==> src/rtl/alarm_pkg.sv <==
// +--------------------------------------------------------------------+
// | alarm_pkg : shared state encoding, time widths and range limits     |
// | Rev 1.0                                                            |
// +--------------------------------------------------------------------+
`default_nettype none

package alarm_pkg;

  localparam int HOUR_W = 5;
  localparam int MIN_W  = 6;
  localparam int SEC_W  = 7;

  localparam logic [HOUR_W-1:0] HOURS_MAX   = 5'd23;
  localparam logic [MIN_W-1:0]  MINUTES_MAX = 6'd59;

  typedef enum logic [1:0] {
    ST_IDLE     = 2'd0,
    ST_ARMED    = 2'd1,
    ST_RINGING  = 2'd2,
    ST_SNOOZING = 2'd3
  } state_e;

endpackage : alarm_pkg

`default_nettype wire

==> src/rtl/time_add_minutes.sv <==
// +--------------------------------------------------------------------+
// | time_add_minutes : combinational hh:mm + offset (< 60 min) w/ wrap  |
// | Rev 1.0                                                            |
// +--------------------------------------------------------------------+
`default_nettype none

module time_add_minutes
  import alarm_pkg::*;
(
  input  logic [HOUR_W-1:0] hours,
  input  logic [MIN_W-1:0]  minutes,
  input  logic [MIN_W-1:0]  offset,
  output logic [HOUR_W-1:0] sum_hours,
  output logic [MIN_W-1:0]  sum_minutes
);

  logic [MIN_W:0] min_sum;
  logic           carry;

  // Offset is below 60, so at most one carry into the hour field.
  always_comb begin
    min_sum     = {1'b0, minutes} + {1'b0, offset};
    carry       = (min_sum > {1'b0, MINUTES_MAX});
    sum_minutes = carry ? 6'(min_sum - 7'd60) : min_sum[MIN_W-1:0];
    if (carry && (hours == HOURS_MAX)) begin
      sum_hours = '0;
    end else begin
      sum_hours = hours + {4'd0, carry};
    end
  end

endmodule : time_add_minutes

`default_nettype wire

==> src/rtl/alarm_unit.sv <==
// +--------------------------------------------------------------------+
// | alarm_unit : programmable alarm with ring timeout; snooze support   |
// | compiled in with ALARM_SNOOZE_EN.                   Rev 1.0         |
// +--------------------------------------------------------------------+
`default_nettype none

module alarm_unit
  import alarm_pkg::*;
#(
  parameter int unsigned RING_SECONDS   = 60,
  parameter int unsigned SNOOZE_MINUTES = 5
) (
  input  logic              clk,
  input  logic              reset,
  input  logic [SEC_W-1:0]  seconds,
  input  logic [MIN_W-1:0]  minutes,
  input  logic [HOUR_W-1:0] hours,
  input  logic              set_valid,
  input  logic [HOUR_W-1:0] set_hours,
  input  logic [MIN_W-1:0]  set_minutes,
  output logic              set_ready,
  output logic              set_err,
  input  logic              arm,
  input  logic              stop,
  input  logic              snooze,
  output logic              ring,
  output logic [HOUR_W-1:0] alarm_hours,
  output logic [MIN_W-1:0]  alarm_minutes
);

  state_e            state_q, state_d;
  logic [HOUR_W-1:0] tgt_hours_q, tgt_hours_d;
  logic [MIN_W-1:0]  tgt_minutes_q, tgt_minutes_d;
  logic [SEC_W-1:0]  seconds_prev_q;
  logic [7:0]        ring_cnt_q, ring_cnt_d;
  logic              ring_q, ring_d;
  logic              set_err_q, set_err_d;

  logic              match, sec_change, write_acc, write_bad, timeout;
  logic              snooze_req;
  logic [HOUR_W-1:0] restore_hours, snz_hours;
  logic [MIN_W-1:0]  restore_minutes, snz_minutes;

  // Edge-qualified: only the cycle in which seconds rolls into 0 can match.
  assign match      = (hours == tgt_hours_q) && (minutes == tgt_minutes_q) &&
                      (seconds == '0) && (seconds_prev_q != '0);
  assign sec_change = (seconds != seconds_prev_q);
  assign set_ready  = (state_q == ST_IDLE) || (state_q == ST_ARMED);
  assign write_acc  = set_valid && set_ready;
  assign write_bad  = (set_hours > HOURS_MAX) || (set_minutes > MINUTES_MAX);
  assign timeout    = (ring_cnt_q == 8'(RING_SECONDS));

`ifdef ALARM_SNOOZE_EN
  logic [HOUR_W-1:0] prog_hours_q, prog_hours_d;
  logic [MIN_W-1:0]  prog_minutes_q, prog_minutes_d;

  time_add_minutes u_snooze_add (
    .hours       (tgt_hours_q),
    .minutes     (tgt_minutes_q),
    .offset      (6'(SNOOZE_MINUTES)),
    .sum_hours   (snz_hours),
    .sum_minutes (snz_minutes)
  );

  assign snooze_req      = snooze;
  assign restore_hours   = prog_hours_q;
  assign restore_minutes = prog_minutes_q;

  // The programmed time survives snoozes so stop can undo them.
  always_comb begin
    prog_hours_d   = prog_hours_q;
    prog_minutes_d = prog_minutes_q;
    if (write_acc && !write_bad) begin
      prog_hours_d   = set_hours;
      prog_minutes_d = set_minutes;
    end
  end

  always_ff @(posedge clk) begin
    if (reset) begin
      prog_hours_q   <= '0;
      prog_minutes_q <= '0;
    end else begin
      prog_hours_q   <= prog_hours_d;
      prog_minutes_q <= prog_minutes_d;
    end
  end
`else
  logic [8:0] unused_cfg;
  assign unused_cfg      = {snooze, 8'(SNOOZE_MINUTES)};
  assign snooze_req      = 1'b0;
  assign snz_hours       = tgt_hours_q;
  assign snz_minutes     = tgt_minutes_q;
  assign restore_hours   = tgt_hours_q;
  assign restore_minutes = tgt_minutes_q;
`endif

  always_comb begin
    state_d       = state_q;
    tgt_hours_d   = tgt_hours_q;
    tgt_minutes_d = tgt_minutes_q;
    ring_cnt_d    = ring_cnt_q;
    set_err_d     = 1'b0;

    if (write_acc) begin
      if (write_bad) begin
        set_err_d = 1'b1;
      end else begin
        tgt_hours_d   = set_hours;
        tgt_minutes_d = set_minutes;
      end
    end

    if (!arm) begin
      state_d = ST_IDLE;
    end else begin
      case (state_q)
        ST_IDLE: state_d = ST_ARMED;
        ST_ARMED, ST_SNOOZING: begin
          if (match) begin
            state_d    = ST_RINGING;
            ring_cnt_d = '0;
          end
        end
        ST_RINGING: begin
          if (sec_change) ring_cnt_d = ring_cnt_q + 8'd1;
          if (stop) begin
            state_d       = ST_ARMED;
            tgt_hours_d   = restore_hours;
            tgt_minutes_d = restore_minutes;
          end else if (snooze_req) begin
            state_d       = ST_SNOOZING;
            tgt_hours_d   = snz_hours;
            tgt_minutes_d = snz_minutes;
          end else if (timeout) begin
            state_d = ST_ARMED;
          end
        end
        default: state_d = ST_IDLE;
      endcase
    end

    ring_d = (state_d == ST_RINGING);
  end

  always_ff @(posedge clk) begin
    seconds_prev_q <= seconds;
    if (reset) begin
      state_q       <= ST_IDLE;
      tgt_hours_q   <= '0;
      tgt_minutes_q <= '0;
      ring_cnt_q    <= '0;
      ring_q        <= 1'b0;
      set_err_q     <= 1'b0;
    end else begin
      state_q       <= state_d;
      tgt_hours_q   <= tgt_hours_d;
      tgt_minutes_q <= tgt_minutes_d;
      ring_cnt_q    <= ring_cnt_d;
      ring_q        <= ring_d;
      set_err_q     <= set_err_d;
    end
  end

  assign ring          = ring_q;
  assign set_err       = set_err_q;
  assign alarm_hours   = tgt_hours_q;
  assign alarm_minutes = tgt_minutes_q;

endmodule : alarm_unit

`default_nettype wire

==> config.mk <==
export PLATFORM = asap7
export DESIGN_NAME = alarm_unit
export DESIGN_NICKNAME = d
export VERILOG_FILES = /design/src/rtl/alarm_pkg.sv /design/src/rtl/time_add_minutes.sv /design/src/rtl/alarm_unit.sv
export SDC_FILE = /design/constraint.sdc
export NUM_CORES = 1
export LEC_CHECK = 0
export ABC_AREA = 1
export BUFFER_PORTS_ARGS = -buffer_cell BUFx2_ASAP7_75t_R
export CAP_MARGIN = 25
export CELL_PAD_IN_SITES_DETAIL_PLACEMENT = 0
export CELL_PAD_IN_SITES_GLOBAL_PLACEMENT = 1
export CORE_MARGIN = 1.5
export CORE_UTILIZATION = 42
export CORNER = BC
export DETAILED_ROUTE_END_ITERATION = 10
export PLACE_DENSITY_LB_ADDON = 0.1
export SLEW_MARGIN = 20
export SYNTH_ARGS = -nofsm -noshare
export SYNTH_HDL_FRONTEND = slang
export SYNTH_SLANG_ARGS = --single-unit
==> constraint.sdc <==
# times in ps, capacitances in fF
create_clock -name clk -period 230 [get_ports clk]
set_input_delay 11.5 -clock clk [delete_from_list [all_inputs] [get_ports clk]]
set_output_delay 11.5 -clock clk [all_outputs]
set_load 1 [all_outputs]
# --- Yosys cells after proc, flatten, opt, wreduce, memory -nomap -nowiden ---
# Index checks and enable logic that the tools add are counted.
word_totals:
  inputBits: 35
  ff_bits: 30
  word_cells: 54
  out_inout_bits: 14
classes:
  magnitude_cmp: 2
  bitwise_logic: 1
  muxes: 19
  reduce_logical: 13
  add_sub_neg: 1
  n_eq_ne: 11
ops:
  columns: ["op", "count"]
  rows:
  - ["6-bit two-way mux", 5]
  - ["5-bit two-way mux", 5]
  - ["8-bit two-way mux", 2]
  - ["8-bit one-hot mux with 2 select lines", 1]
  - ["8-bit by 1-bit adder with 8-bit output (second input constant)", 1]
  - ["8-bit by 6-bit == test with 1-bit output (second input constant)", 1]
  - ["2-bit two-way mux", 4]
  - ["7-bit logical NOT", 1]
  - ["7-bit != test", 1]
  - ["7-bit nonzero test", 1]
  - ["2-bit == test (second input constant)", 3]
  - ["6-bit == test", 1]
  - ["6-bit > comparator (second input constant)", 1]
  - ["2-bit one-hot mux with 3 select lines", 1]
  - ["5-bit == test", 1]
  - ["5-bit > comparator (second input constant)", 1]
  - ["1-bit logical AND", 4]
  - ["2-bit != test (second input constant)", 2]
  - ["4-bit AND reduction", 1]
  - ["2-bit OR reduction", 2]
  - ["3-bit != test (second input constant)", 1]
  - ["2-bit by 1-bit == test with 1-bit output (second input constant)", 1]
  - ["2-bit logical NOT", 1]
  - ["1-bit logical OR", 2]
  - ["other kinds (3)", 3]

# --- Logic depth before layout (Yosys ltp) ---
# Gate-level depths: netlist of run 1.
depth:
  depth_word: 8
  depth_mapped: 10
  depth_no_buf: 9

# --- Worst setup path before layout of run 1 ---
# OpenSTA, ideal clock, no wires.
synth_path:
  kind: "register to register"
  start: "register state_q[1]"
  end: "register ring_cnt_q[1]"
  n_path_buf: 1
  required_time_ps: 216.1
  arrival_ps: 176.2
  stages_incl_launch_ff: 10
  setup_ps: 13.9
  slack_ps: 39.9
  synth_period_minus_slack_ps: 190.1
  path_cell_list: "DFFHQNx1 NOR2x2 NAND2x2 NOR2x1 NAND2x1 OAI21x1 BUFx6f AOI21x1 NAND2x1 AOI21x1"
synth_between:
  elab_chain_cells: 4
  word_cells_on_any_way: 9
  cone_classes: "eq/ne: 5; mux: 1; reduce/logical: 3"
synth_rtl:
  columns: ["item", "line", "text"]
  rows:
  - ["start: declaration", "alarm_unit.sv:31", "state_e state_q, state_d;"]
  - ["start signal: assignment", "alarm_unit.sv:156", "state_q <= state_d;"]
  - ["2-bit by 1-bit == test with 1-bit output / 2-bit == test (equally long branches)", "alarm_unit.sv:117", "case (state_q)"]
  - ["2-bit OR reduction", "alarm_unit.sv:117", null]
  - ["2-bit != test (no line) / 2-bit nonzero test (equally long branches)", null, null]
  - ["4-bit AND reduction (no line)", null, null]
  - ["end signal: assignment", "alarm_unit.sv:159", "ring_cnt_q <= ring_cnt_d;"]
  - ["end: declaration", "alarm_unit.sv:35", "logic [7:0] ring_cnt_q, ring_cnt_d;"]
# Parallel ways exist; a longest one is shown, timed or not.
# A chain may end at the register's enable or synchronous reset.

# --- Final worst setup path of run 1 ---
layout_path:
  start: "register state_q[1]"
  end: "register ring_cnt_q[0]"
# The elaborated chain is that of the path after synthesis.

==> qor.yml, run 1 <==
yosys:
  synth_area_sq_um: 25.91
  synthDistinctLibCells: 25
  synth_nets: 238
  seq_area_frac_synth: 0.3376
  synthMostInstantiatedCell: "DFFHQNx1"
  synth_seq_cells: 30
  synthDominantCellAreaShare: 0.3376
  synthTopCellsByArea: "DFFHQNx1 34%, OAI21x1 11%, AOI21x1 10%"
  synth_area_leader_cell: "DFFHQNx1"
  synth_comb_area_leader: "compound AO/OA/AOI/OAI gates"
  yosys.area_share.simple: 0.2442
  synth.avg_cell_area_sq_um: 0.1276
  synth_xor_area_frac: 0.09904
  yosysWarnings: 1
  synth_compound_area_frac: 0.2499
  synth_adder_area_share: 0
  async_reset_ff_frac: 0
  synth-main-ff-cell: "DFFHQNx1"
  syn_inst: 203
  ys_top_cells_by_count: "30 x DFFHQNx1, 28 x INVx1, 27 x NOR2x1"
sta:
  relSlewSlack: 0.7914
  finalCritPeriodShare: 0.8439
  period_needed_ps: 194.1
  finalSetupViolCount: 0
  tightest_slew_ps: 66.76
  setup_tns_ps: 0
  finalHoldWorstSlack_ps: 1.312
  finClkSkew_ps: 2.997
  drv_slew: 0
  fmax_ghz: 5.152
  rsz0062_at_grt: "false"
  hold_viol_final: 0
critical_path:
  r2r.worst_path.cells: 8
  cp.arrival_ps: 218
  reg2reg_from: "state_q[1]"
  cp_data_required_time_ps: 254
  critPathSlowestCell: "DFFHQNx1"
  crit_type: "reg -> reg"
  crit_chain: "NOR2x2 -> NAND2x2 -> NOR2x1 -> NAND2x1 -> OAI21x1 -> BUFx3 -> OR3x1 -> AOI21x1"
  crit_fanout: 9
  cp-start-kind: "register"
  rrSetupSlack_ps: 36
  slowest_delay_ps: 55
  end_kind: "register"
  r2r_end: "ring_cnt_q[0]"
cts:
  clockBufferDepth: 2
  htreeDepth: 2
  clk_latency_ps: 36
  path_clk_slew_ps: 20
  clock_sinks: 30
  post-cts-setup-buffers: 0
  clockRootBuffer: "BUFx2"
  cts_hold_buf: 41
  cts_tree: "built"
  cts_resized: 0
  cts_made_buffers: 5
floorplanning:
  start_util: 0.4377
  die_area_sq_um: 117.8
  die_h_um: 10.85
  rows: 28
  dieWidth_um: 10.85
  coreArea_sq_um: 59.19
  ios: 49
placement:
  routabilityCongestion: 0.5286
  hpwl_um: 373.2
  io_buffer_count: 47
  dpl_cell_area_sq_um: 30.79
global_routing:
  grt_overflow: 0
  grt_util_all_layers: 0.05327
  grt_max_degree: 23
  grt_pass1_vias: 1916
  grt_pass1_wl_um: 832
layout:
  nets: 332
  syn2layout_area_growth_pct: 32.52
  diodes: 0
  drive_gt1_frac: 0.4189
  nFillCells: 337
  post-route-cell-area_sq_um: 34.34
  seqCellArea_sq_um: 8.748
  multi_input_area_sq_um: 15.37
power:
  powerDensity_mw_per_mm2: 12190
  p_leak_nw: 19.44
  p_int_w: 0.0002985
  combPwrFrac: 0.242
  power_frac_seq: 0.510
  clkPwrFrac: 0.248
  peakVddDrop_v: 0.002778
  netSwitchingFraction: 0.2866
  switchingPower_w: 0.0001199
worst_hold_path:
  whs_endpoint: "ring"
  holdPathStages: 4
  hold_class: "in -> reg"
  hold_start: "stop"
detailed_routing:
  post_drt_wl_per_cell_um: 1.378
  dr.pass1.iters: 3
  postRouteAntennaNets: 0
  drc: 0
  vias_per_cell: 5.412
  routed_wl_um: 485
  vias: 1905
  drt_iter0_drc: 11
status:
  status: "completed"
flow_run:
  maxCapViolations: 0
==> cell type report <==
| type | count | area share |
|---|---|---|
| Timing Repair Buffer | 92 | 0.1966 |
| Multi-Input combinational cell | 138 | 0.4476 |
| Tap cell | 56 | 0.04756 |
| Inverter | 30 | 0.03949 |
| Clock buffer | 6 | 0.01401 |
| Sequential cell | 30 | 0.2548 |
==> worst max path at each step <==
stage               depth (start not counted)       start             to
floorplan                                   9  state_q[1]  ring_cnt_q[1]
global placement                            8  state_q[1]  ring_cnt_q[0]
detailed placement                          8  state_q[1]  ring_cnt_q[0]
CTS                                         8  state_q[1]  ring_cnt_q[0]
global route                                8  state_q[1]  ring_cnt_q[0]
finish                                      8  state_q[1]  ring_cnt_q[0]
==> state kept, by name (all words and copies together), names as in the netlist <==
signal / flops
alarm_minutes: 6
state_q: 2
ring_cnt_q: 8
seconds_prev_q: 7
alarm_hours: 5
set_err: 1
ring: 1
==> placed cells by master, fill, tap and decap left out, drive strengths merged <==
cell type  Yosys  routed
AOI21         23      23
OR3            1       1
NAND2         27      27
INV           30      30
AOI211         2       2
OA21           2       2
AND4           3       3
AO21           2       2
DFFHQN        30      30
OAI22          1       1
BUF            5      98
AND2           3       3
NOR3           1       1
OR4            2       2
XNOR2         10      10
AO32           1       1
NAND3          2       2
OAI21         24      24
NOR2          28      28
XOR2           6       6
==> stage by stage <==
stage / power, W / util / setup WS [ps] / instances
global placement: 0.0003073 / 0.5202 / 41.13 / 304
global route: 0.0004320 / 0.5800 / 29.47 / 352
finish: 0.0004184 / 0.5800 / 35.89 / 352
CTS: 0.0004220 / 0.5788 / 36.98 / 351
detailed placement: 0.0003074 / 0.5202 / 41.18 / 304
floorplan: 0.0002789 / - / 39.87 / 203
==> cells by family (layout without fill, tap and decap cells) <==
kind of cell,after synthesis,after routing
simple gates,67,67
compound gates,55,55
buf+inv,35,128
flops,30,30
xor+xnor,16,16
==> critical path, delay by kind of cell, from the launching register on <==
kind | cells | cell delay, ps
buffers and inverters | 1 | 25
AO/OA/AOI/OAI | 2 | 20
flip-flops | 1 | 55
AND/OR/NAND/NOR | 5 | 79
==> power by group through the flow <==
stage | clock [W] | combinational [W] | sequential, W
global placement | 0 | 0.0000864 | 0.000221
CTS | 0.000107 | 0.000102 | 0.000214
detailed placement | 0 | 0.0000866 | 0.000221
finish | 0.000104 | 0.000101 | 0.000214
global route | 0.000112 | 0.000106 | 0.000214
floorplan | 0 | 0.0000590 | 0.000220
==> layer usage <==
layer	wire [um]	part of all wire	GRT usage
M2	200	0.41	0.1128
M3	206	0.42	0.09207
M4	48	0.099	0.03291
M5	29	0.060	0.02506
M6	0	0	0
M7	0	0	0
No activity file was read; power rests on OpenSTA's default activity.
==> run 2, diff against run 1 <==
- CORE_UTILIZATION: 42 -> 38
- clock period: 230 -> 170 ps (I/O delays scaled with it)
==> qor.yml, run 2 (synthesis results as in run 1) <==
global_routing:
  grt_pass1_vias: 2164  # was 1916
  grt_util_all_layers: 0.05582  # was 0.05327
  grt_overflow: 0  # unchanged
  grt_pass1_wl_um: 908  # was 832 um
  grt_max_degree: 21  # was 23
critical_path:
  critPathSlowestCell: "DFFHQNx1"  # unchanged
  r2r.worst_path.cells: 10  # was 8
  cp.arrival_ps: 199  # was 218 ps
  r2r_end: "ring_cnt_q[6]"  # was ring_cnt_q[0]
  crit_fanout: 7  # was 9
  path_buf_inv: 2  # was 1
  critPathTopFamily: "flip-flops"  # was simple AND/OR/NAND/NOR gates
  crit_type: "reg -> reg"  # unchanged
  slowest_delay_ps: 50  # was 55 ps
  end_kind: "register"  # unchanged
  reg2reg_from: "state_q[0]"  # was state_q[1]
  rrSetupSlack_ps: -2  # was 36 ps
  cp-start-kind: "register"  # unchanged
  crit_chain: "INVx3 -> NOR2x2 -> NAND2x2 -> NOR2x1 -> NAND2x1 -> OAI21x1 -> AOI21x1 -> BUFx6f -> NAND2x1 -> AOI21x1"  # was NOR2x2 -> NAND2x2 -> NOR2x1 -> NAND2x1 -> OAI21x1 -> BUFx3 -> OR3x1 -> AOI21x1
  cp_data_required_time_ps: 198  # was 254 ps
detailed_routing:
  routed_wl_um: 529  # was 485 um
  dr.pass1.iters: 3  # unchanged
  wl_m4_um: 52  # was 48 um
  post_drt_wl_per_cell_um: 1.336  # was 1.378 um
  wl_m2_um: 199  # was 200 um
  postRouteAntennaNets: 0  # unchanged
  wl_m3_um: 246  # was 206 um
  vias_per_cell: 5.242  # was 5.412
  drc: 0  # unchanged
  drt_iter0_drc: 15  # was 11
  vias: 2076  # was 1905
floorplanning:
  start_util: 0.3897  # was 0.4377
  die_h_um: 11.26  # was 10.85 um
  rows: 30  # was 28
  die_area_sq_um: 126.7  # was 117.8 sq um
  dieWidth_um: 11.26  # was 10.85 um
  coreArea_sq_um: 66.48  # was 59.19 sq um
  ios: 49  # unchanged
sta:
  tightest_slew_ps: 52.01  # was 66.76 ps
  fmax_ghz: 5.826  # was 5.152 GHz
  hold_viol_final: 0  # unchanged
  finalHoldWorstSlack_ps: 6.915  # was 1.312 ps
  relSlewSlack: 0.8375  # was 0.7914
  rsz0062_at_grt: "true"  # was false
  fin_ws_ps: -1.655  # was 35.89 ps
  drv_slew: 0  # unchanged
  finalCritPeriodShare: 1.010  # was 0.8439
  setup_tns_ps: -5.109  # was 0 ps
  finalSetupViolCount: 5  # was 0
  period_needed_ps: 171.7  # was 194.1 ps
  finClkSkew_ps: 3.066  # was 2.997 ps
power:
  peakVddDrop_v: 0.003094  # was 0.002778 V
  powerDensity_mw_per_mm2: 15780  # was 12190 mW/mm^2
  combPwrFrac: 0.273  # was 0.242
  switchingPower_w: 0.0001719  # was 0.0001199 W
  netSwitchingFraction: 0.2857  # was 0.2866
  power_frac_seq: 0.473  # was 0.510
  p_int_w: 0.0004296  # was 0.0002985 W
  p_leak_nw: 23.76  # was 19.44 nW
  clkPwrFrac: 0.254  # was 0.248
cts:
  htreeDepth: 2  # unchanged
  cts_tree: "built"  # unchanged
  clock_sinks: 30  # unchanged
  clockRootBuffer: "BUFx2"  # unchanged
  path_clk_slew_ps: 22  # was 20 ps
  cts_made_buffers: 5  # unchanged
  clockBufferDepth: 2  # unchanged
  clk_latency_ps: 37  # was 36 ps
layout:
  drive_gt1_frac: 0.4940  # was 0.4189
  diodes: 0  # unchanged
  layout_commonest_cell: "BUFx2"  # unchanged
  regMostFlops: "ring_cnt_q"  # unchanged
  nets: 370  # was 332
  final_cell_mix: "106 x BUFx2, 29 x DFFHQNx1, 27 x INVx1, 27 x NOR2x1, 26 x BUFx3"  # was 94 x BUFx2, 30 x DFFHQNx1, 28 x INVx1
  largest_register_ffs: 8  # unchanged
  syn2layout_area_growth_pct: 47.16  # was 32.52%
worst_hold_path:
  whs_endpoint: "state_q[0]"  # was ring
  hold_start: "arm"  # was stop
  hold_class: "in -> reg"  # unchanged
  holdPathStages: 4  # unchanged
placement:
  dp_slack_ps: -4.338  # was 41.18 ps
  io_buffer_count: 47  # unchanged
  routabilityCongestion: 0.5231  # was 0.5286
  hpwl_um: 417.5  # was 373.2 um
flow_run:
  maxCapViolations: 0  # unchanged
status:
  status: "finished, violations left"  # was completed
  violations: "negative setup slack"
## run 2: worst max path at each step
| stage | from | to | cells after the start |
|---|---|---|---|
| after floorplan | state_q[0] | ring_cnt_q[1] | 10 |
| after global placement | state_q[0] | ring_cnt_q[4] | 10 |
| after detailed placement | state_q[0] | ring_cnt_q[5] | 10 |
| after CTS | seconds_prev_q[1] | ring_cnt_q[1] | 9 |
| after global routing | seconds_prev_q[2] | ring_cnt_q[1] | 10 |
| final | state_q[0] | ring_cnt_q[6] | 10 |
## run 2: timing repair
item / in CTS / in global routing
setup buffers: 1 / 1
hold endpoints to repair: 30 / 0
pin swaps: 1 / 2
gates resized for setup: 1 / 0
hold buffers: 51 / 0
setup endpoints to repair: 8 / 8
## run 2: worst min-delay path: stages
cell and delay, ps:
BUFx2 10, BUFx2 13, BUFx2 14, AND4x1 11
## run 2: metrics by stage
step | utilization | cells | instance area (sq um) | power (W)
final | 0.5735 | 396 | 38.13 | 0.0006015
after CTS | 0.5721 | 395 | 38.04 | 0.0006043
after floorplan | - | 203 | 25.92 | 0.0003774
after global placement | 0.5059 | 335 | 33.64 | 0.0004331
after global routing | 0.5735 | 396 | 38.13 | 0.0006208
after detailed placement | 0.5059 | 335 | 33.64 | 0.0004330
## run 2: routing by layer
metal  track usage  share of wire  vias to the layer above
M2          0.1091           0.38                     1046
M4         0.03019          0.098                       29
M7               0              0                        -
M3          0.1085           0.47                       90
M1               -              -                      911
M5         0.02590          0.059                        0
M6               0              0                        0
## run 2: power groups by stage
stage / Combinational [W] / Sequential, W / Clock [W]
floorplan: 0.0000798 / 0.000298 / 0
global placement: 0.000139 / 0.000295 / 0
CTS: 0.000164 / 0.000285 / 0.000156
finish: 0.000164 / 0.000285 / 0.000153
detailed placement: 0.000138 / 0.000295 / 0
global route: 0.000173 / 0.000285 / 0.000163
## run 2: final cells by class
type,instances,area [sq um]
clock buffers,8,0.5832
flip-flops and latches,30,8.763
multi-input cells,138,15.37
fillers,359,28.36
repair buffers,130,10.29
inverters,30,1.371
well taps,60,1.750
==> run 3, diff against run 2 <==
- CELL_PAD_IN_SITES_DETAIL_PLACEMENT: 0 -> unset
- CELL_PAD_IN_SITES_GLOBAL_PLACEMENT: 1 -> unset
- CORE_UTILIZATION: 38 -> 49
- PLACE_DENSITY: unset -> 0.78
- PLACE_DENSITY_LB_ADDON: 0.1 -> unset
- RECOVER_POWER: unset -> 100
==> qor.yml, run 3 (synthesis results as in run 1) <==
status:
  status: "finished, violations left"  # unchanged
  violations: "negative setup slack"  # unchanged
power:
  clkPwrFrac: 0.265  # was 0.254
  netSwitchingFraction: 0.2976  # was 0.2857
  peakVddDrop_v: 0.003344  # was 0.003094 V
  power_frac_seq: 0.465  # was 0.473
  p_leak_nw: 23.67  # was 23.76 nW
  switchingPower_w: 0.0001818  # was 0.0001719 W
  combPwrFrac: 0.269  # was 0.273
  p_int_w: 0.0004291  # was 0.0004296 W
  powerDensity_mw_per_mm2: 16050  # was 15780 mW/mm^2
global_routing:
  grt_pass1_wl_um: 949  # was 908 um
  grt_max_degree: 13  # was 21
  grt_util_all_layers: 0.06718  # was 0.05582
  grt_overflow: 0  # unchanged
  grt_pass1_vias: 2219  # was 2164
layout:
  post-route-cell-area_sq_um: 38.07  # was 38.13 sq um
  regMostFlops: "ring_cnt_q"  # unchanged
  diodes: 0  # unchanged
  final_cell_mix: "116 x BUFx2, 29 x DFFHQNx1, 27 x INVx1, 27 x NOR2x1, 24 x OAI21x1"  # was 106 x BUFx2, 29 x DFFHQNx1, 27 x INVx1, 27 x NOR2x1, 26 x BUFx3
  final_util: 0.7494  # was 0.5735
  nets: 374  # was 370
  layout_commonest_cell: "BUFx2"  # unchanged
  drive_gt1_frac: 0.5059  # was 0.4940
  largest_register_ffs: 8  # unchanged
  syn2layout_area_growth_pct: 46.93  # was 47.16%
critical_path:
  end_kind: "register"  # unchanged
  crit_type: "reg -> reg"  # unchanged
  r2r_end: "ring_cnt_q[0]"  # was ring_cnt_q[6]
  cp-start-kind: "register"  # unchanged
  crit_fanout: 6  # was 7
  cp.arrival_ps: 202  # was 199 ps
  rrSetupSlack_ps: -5  # was -2 ps
  reg2reg_from: "seconds_prev_q[0]"  # was state_q[0]
  cp_data_required_time_ps: 197  # was 198 ps
  r2r.worst_path.cells: 9  # was 10
cts:
  clock_sinks: 30  # unchanged
  cts_tree: "built"  # unchanged
  clk_latency_ps: 38  # was 37 ps
  path_clk_slew_ps: 24  # was 22 ps
  clockBufferDepth: 2  # unchanged
  cts_made_buffers: 5  # unchanged
  htreeDepth: 2  # unchanged
  clockRootBuffer: "BUFx2"  # unchanged
placement:
  dpl_cell_area_sq_um: 33.05  # was 33.64 sq um
  routabilityCongestion: 0.5359  # was 0.5231
  hpwl_um: 398.6  # was 417.5 um
  io_buffer_count: 47  # unchanged
detailed_routing:
  drc: 0  # unchanged
  dr.pass1.iters: 3  # unchanged
  routed_wl_um: 579  # was 529 um
  wl_m4_um: 68  # was 52 um
  drt_iter0_drc: 22  # was 15
  wl_m2_um: 193  # was 199 um
  vias: 2210  # was 2076
  postRouteAntennaNets: 0  # unchanged
  wl_m3_um: 297  # was 246 um
  post_drt_wl_per_cell_um: 1.477  # was 1.336 um
  vias_per_cell: 5.638  # was 5.242
floorplanning:
  ios: 49  # unchanged
  die_area_sq_um: 105.5  # was 126.7 sq um
  dieWidth_um: 10.27  # was 11.26 um
  start_util: 0.5100  # was 0.3897
  coreArea_sq_um: 50.80  # was 66.48 sq um
  rows: 26  # was 30
  die_h_um: 10.27  # was 11.26 um
sta:
  finalHoldWorstSlack_ps: 1.887  # was 6.915 ps
  fin_ws_ps: -5.328  # was -1.655 ps
  relSlewSlack: 0.8731  # was 0.8375
  period_needed_ps: 175.3  # was 171.7 ps
  finalCritPeriodShare: 1.031  # was 1.010
  finalSetupViolCount: 8  # was 5
  hold_viol_final: 0  # unchanged
  setup_tns_ps: -37.80  # was -5.109 ps
  rsz0062_at_grt: "true"  # unchanged
  finClkSkew_ps: 4.256  # was 3.066 ps
  tightest_slew_ps: 40.61  # was 52.01 ps
  fmax_ghz: 5.704  # was 5.826 GHz
  drv_slew: 0  # unchanged
worst_hold_path:
  whs_endpoint: "state_q[0]"  # unchanged
  hold_start: "reset"  # was arm
  hold_class: "in -> reg"  # unchanged
  holdPathStages: 4  # unchanged
flow_run:
  maxCapViolations: 0  # unchanged
-- run 3: cell types whose count changed in the layout (fill, tap and decap cells not counted) --
| cell | previous run | this run |
|---|---|---|
| NAND2x1 | 25 | 23 |
| NAND2x2 | 2 | 4 |
| BUFx2 | 106 | 116 |
| INVx3 | 1 | 3 |
| BUFx6f | 6 | 3 |
| INVx2 | 2 | 1 |
| BUFx4f | 0 | 1 |
| BUFx3 | 26 | 21 |
-- run 3: power groups by stage --
| stage | combinational (W) | clock [W] | sequential, W |
|---|---|---|---|
| floorplan | 0.0000798 | 0 | 0.000298 |
| global placement | 0.000138 | 0 | 0.000294 |
| detailed placement | 0.000139 | 0 | 0.000295 |
| CTS | 0.000166 | 0.000164 | 0.000285 |
| global route | 0.000172 | 0.000169 | 0.000285 |
| finish | 0.000165 | 0.000162 | 0.000284 |
-- run 3: stage by stage --
stage | total power (W) | instances | setup slack, ps
after floorplan | 0.0003774 | 203 | -10.29
after global placement | 0.0004325 | 325 | -10.86
after detailed placement | 0.0004336 | 325 | -13.00
after CTS | 0.0006148 | 391 | -2.041
after global routing | 0.0006258 | 392 | -10.65
final | 0.0006109 | 392 | -5.328
-- run 3: critical path, cell delays in order, from the launching register on --
cell	delay, ps
DFFHQNx1	47
BUFx3	18
NAND2x2	6
OAI21x1	7
NOR2x1	11
NAND2x1	10
OAI21x1	13
BUFx6f	19
OR3x1	21
AOI21x1	9
-- run 3: timing repair --
action / 4_1_cts / 5_1_grt
setup endpoints to repair: 8 / 11
endpoints found under the hold margin: 30 / 0
resized for setup: 1 / 3
setup buffers: 6 / 1
pin swaps: 8 / 5
hold buffers: 52 / 0
-- run 3: how the worst max path moves through the flow --
stage / startpoint / end / depth (start not counted)
floorplan: state_q[0] / ring_cnt_q[1] / 10
global placement: state_q[0] / ring_cnt_q[4] / 9
detailed placement: state_q[0] / ring_cnt_q[5] / 9
CTS: seconds_prev_q[1] / ring_cnt_q[3] / 10
global route: seconds_prev_q[0] / ring_cnt_q[3] / 10
finish: seconds_prev_q[0] / ring_cnt_q[0] / 9
-- run 3: cell type report --
cell class / instances / area [sq um]
tap: 52 / 1.516
fill: 246 / 12.73
multi-input combinational: 138 / 15.48
clock inverter: 1 / 0.07290
sequential: 30 / 8.763
inverter: 30 / 1.385
timing repair buffer: 134 / 10.29
clock buffer: 7 / 0.5540
-- run 3: routing by layer --
layer  vias up  GRT usage  part of all wire
M6           0          0                 0
M2        1146     0.1216              0.33
M4          30    0.03906              0.12
M7           -          0                 0
M5           0    0.02077             0.035
M1         919          -                 -
M3         115     0.1440              0.51
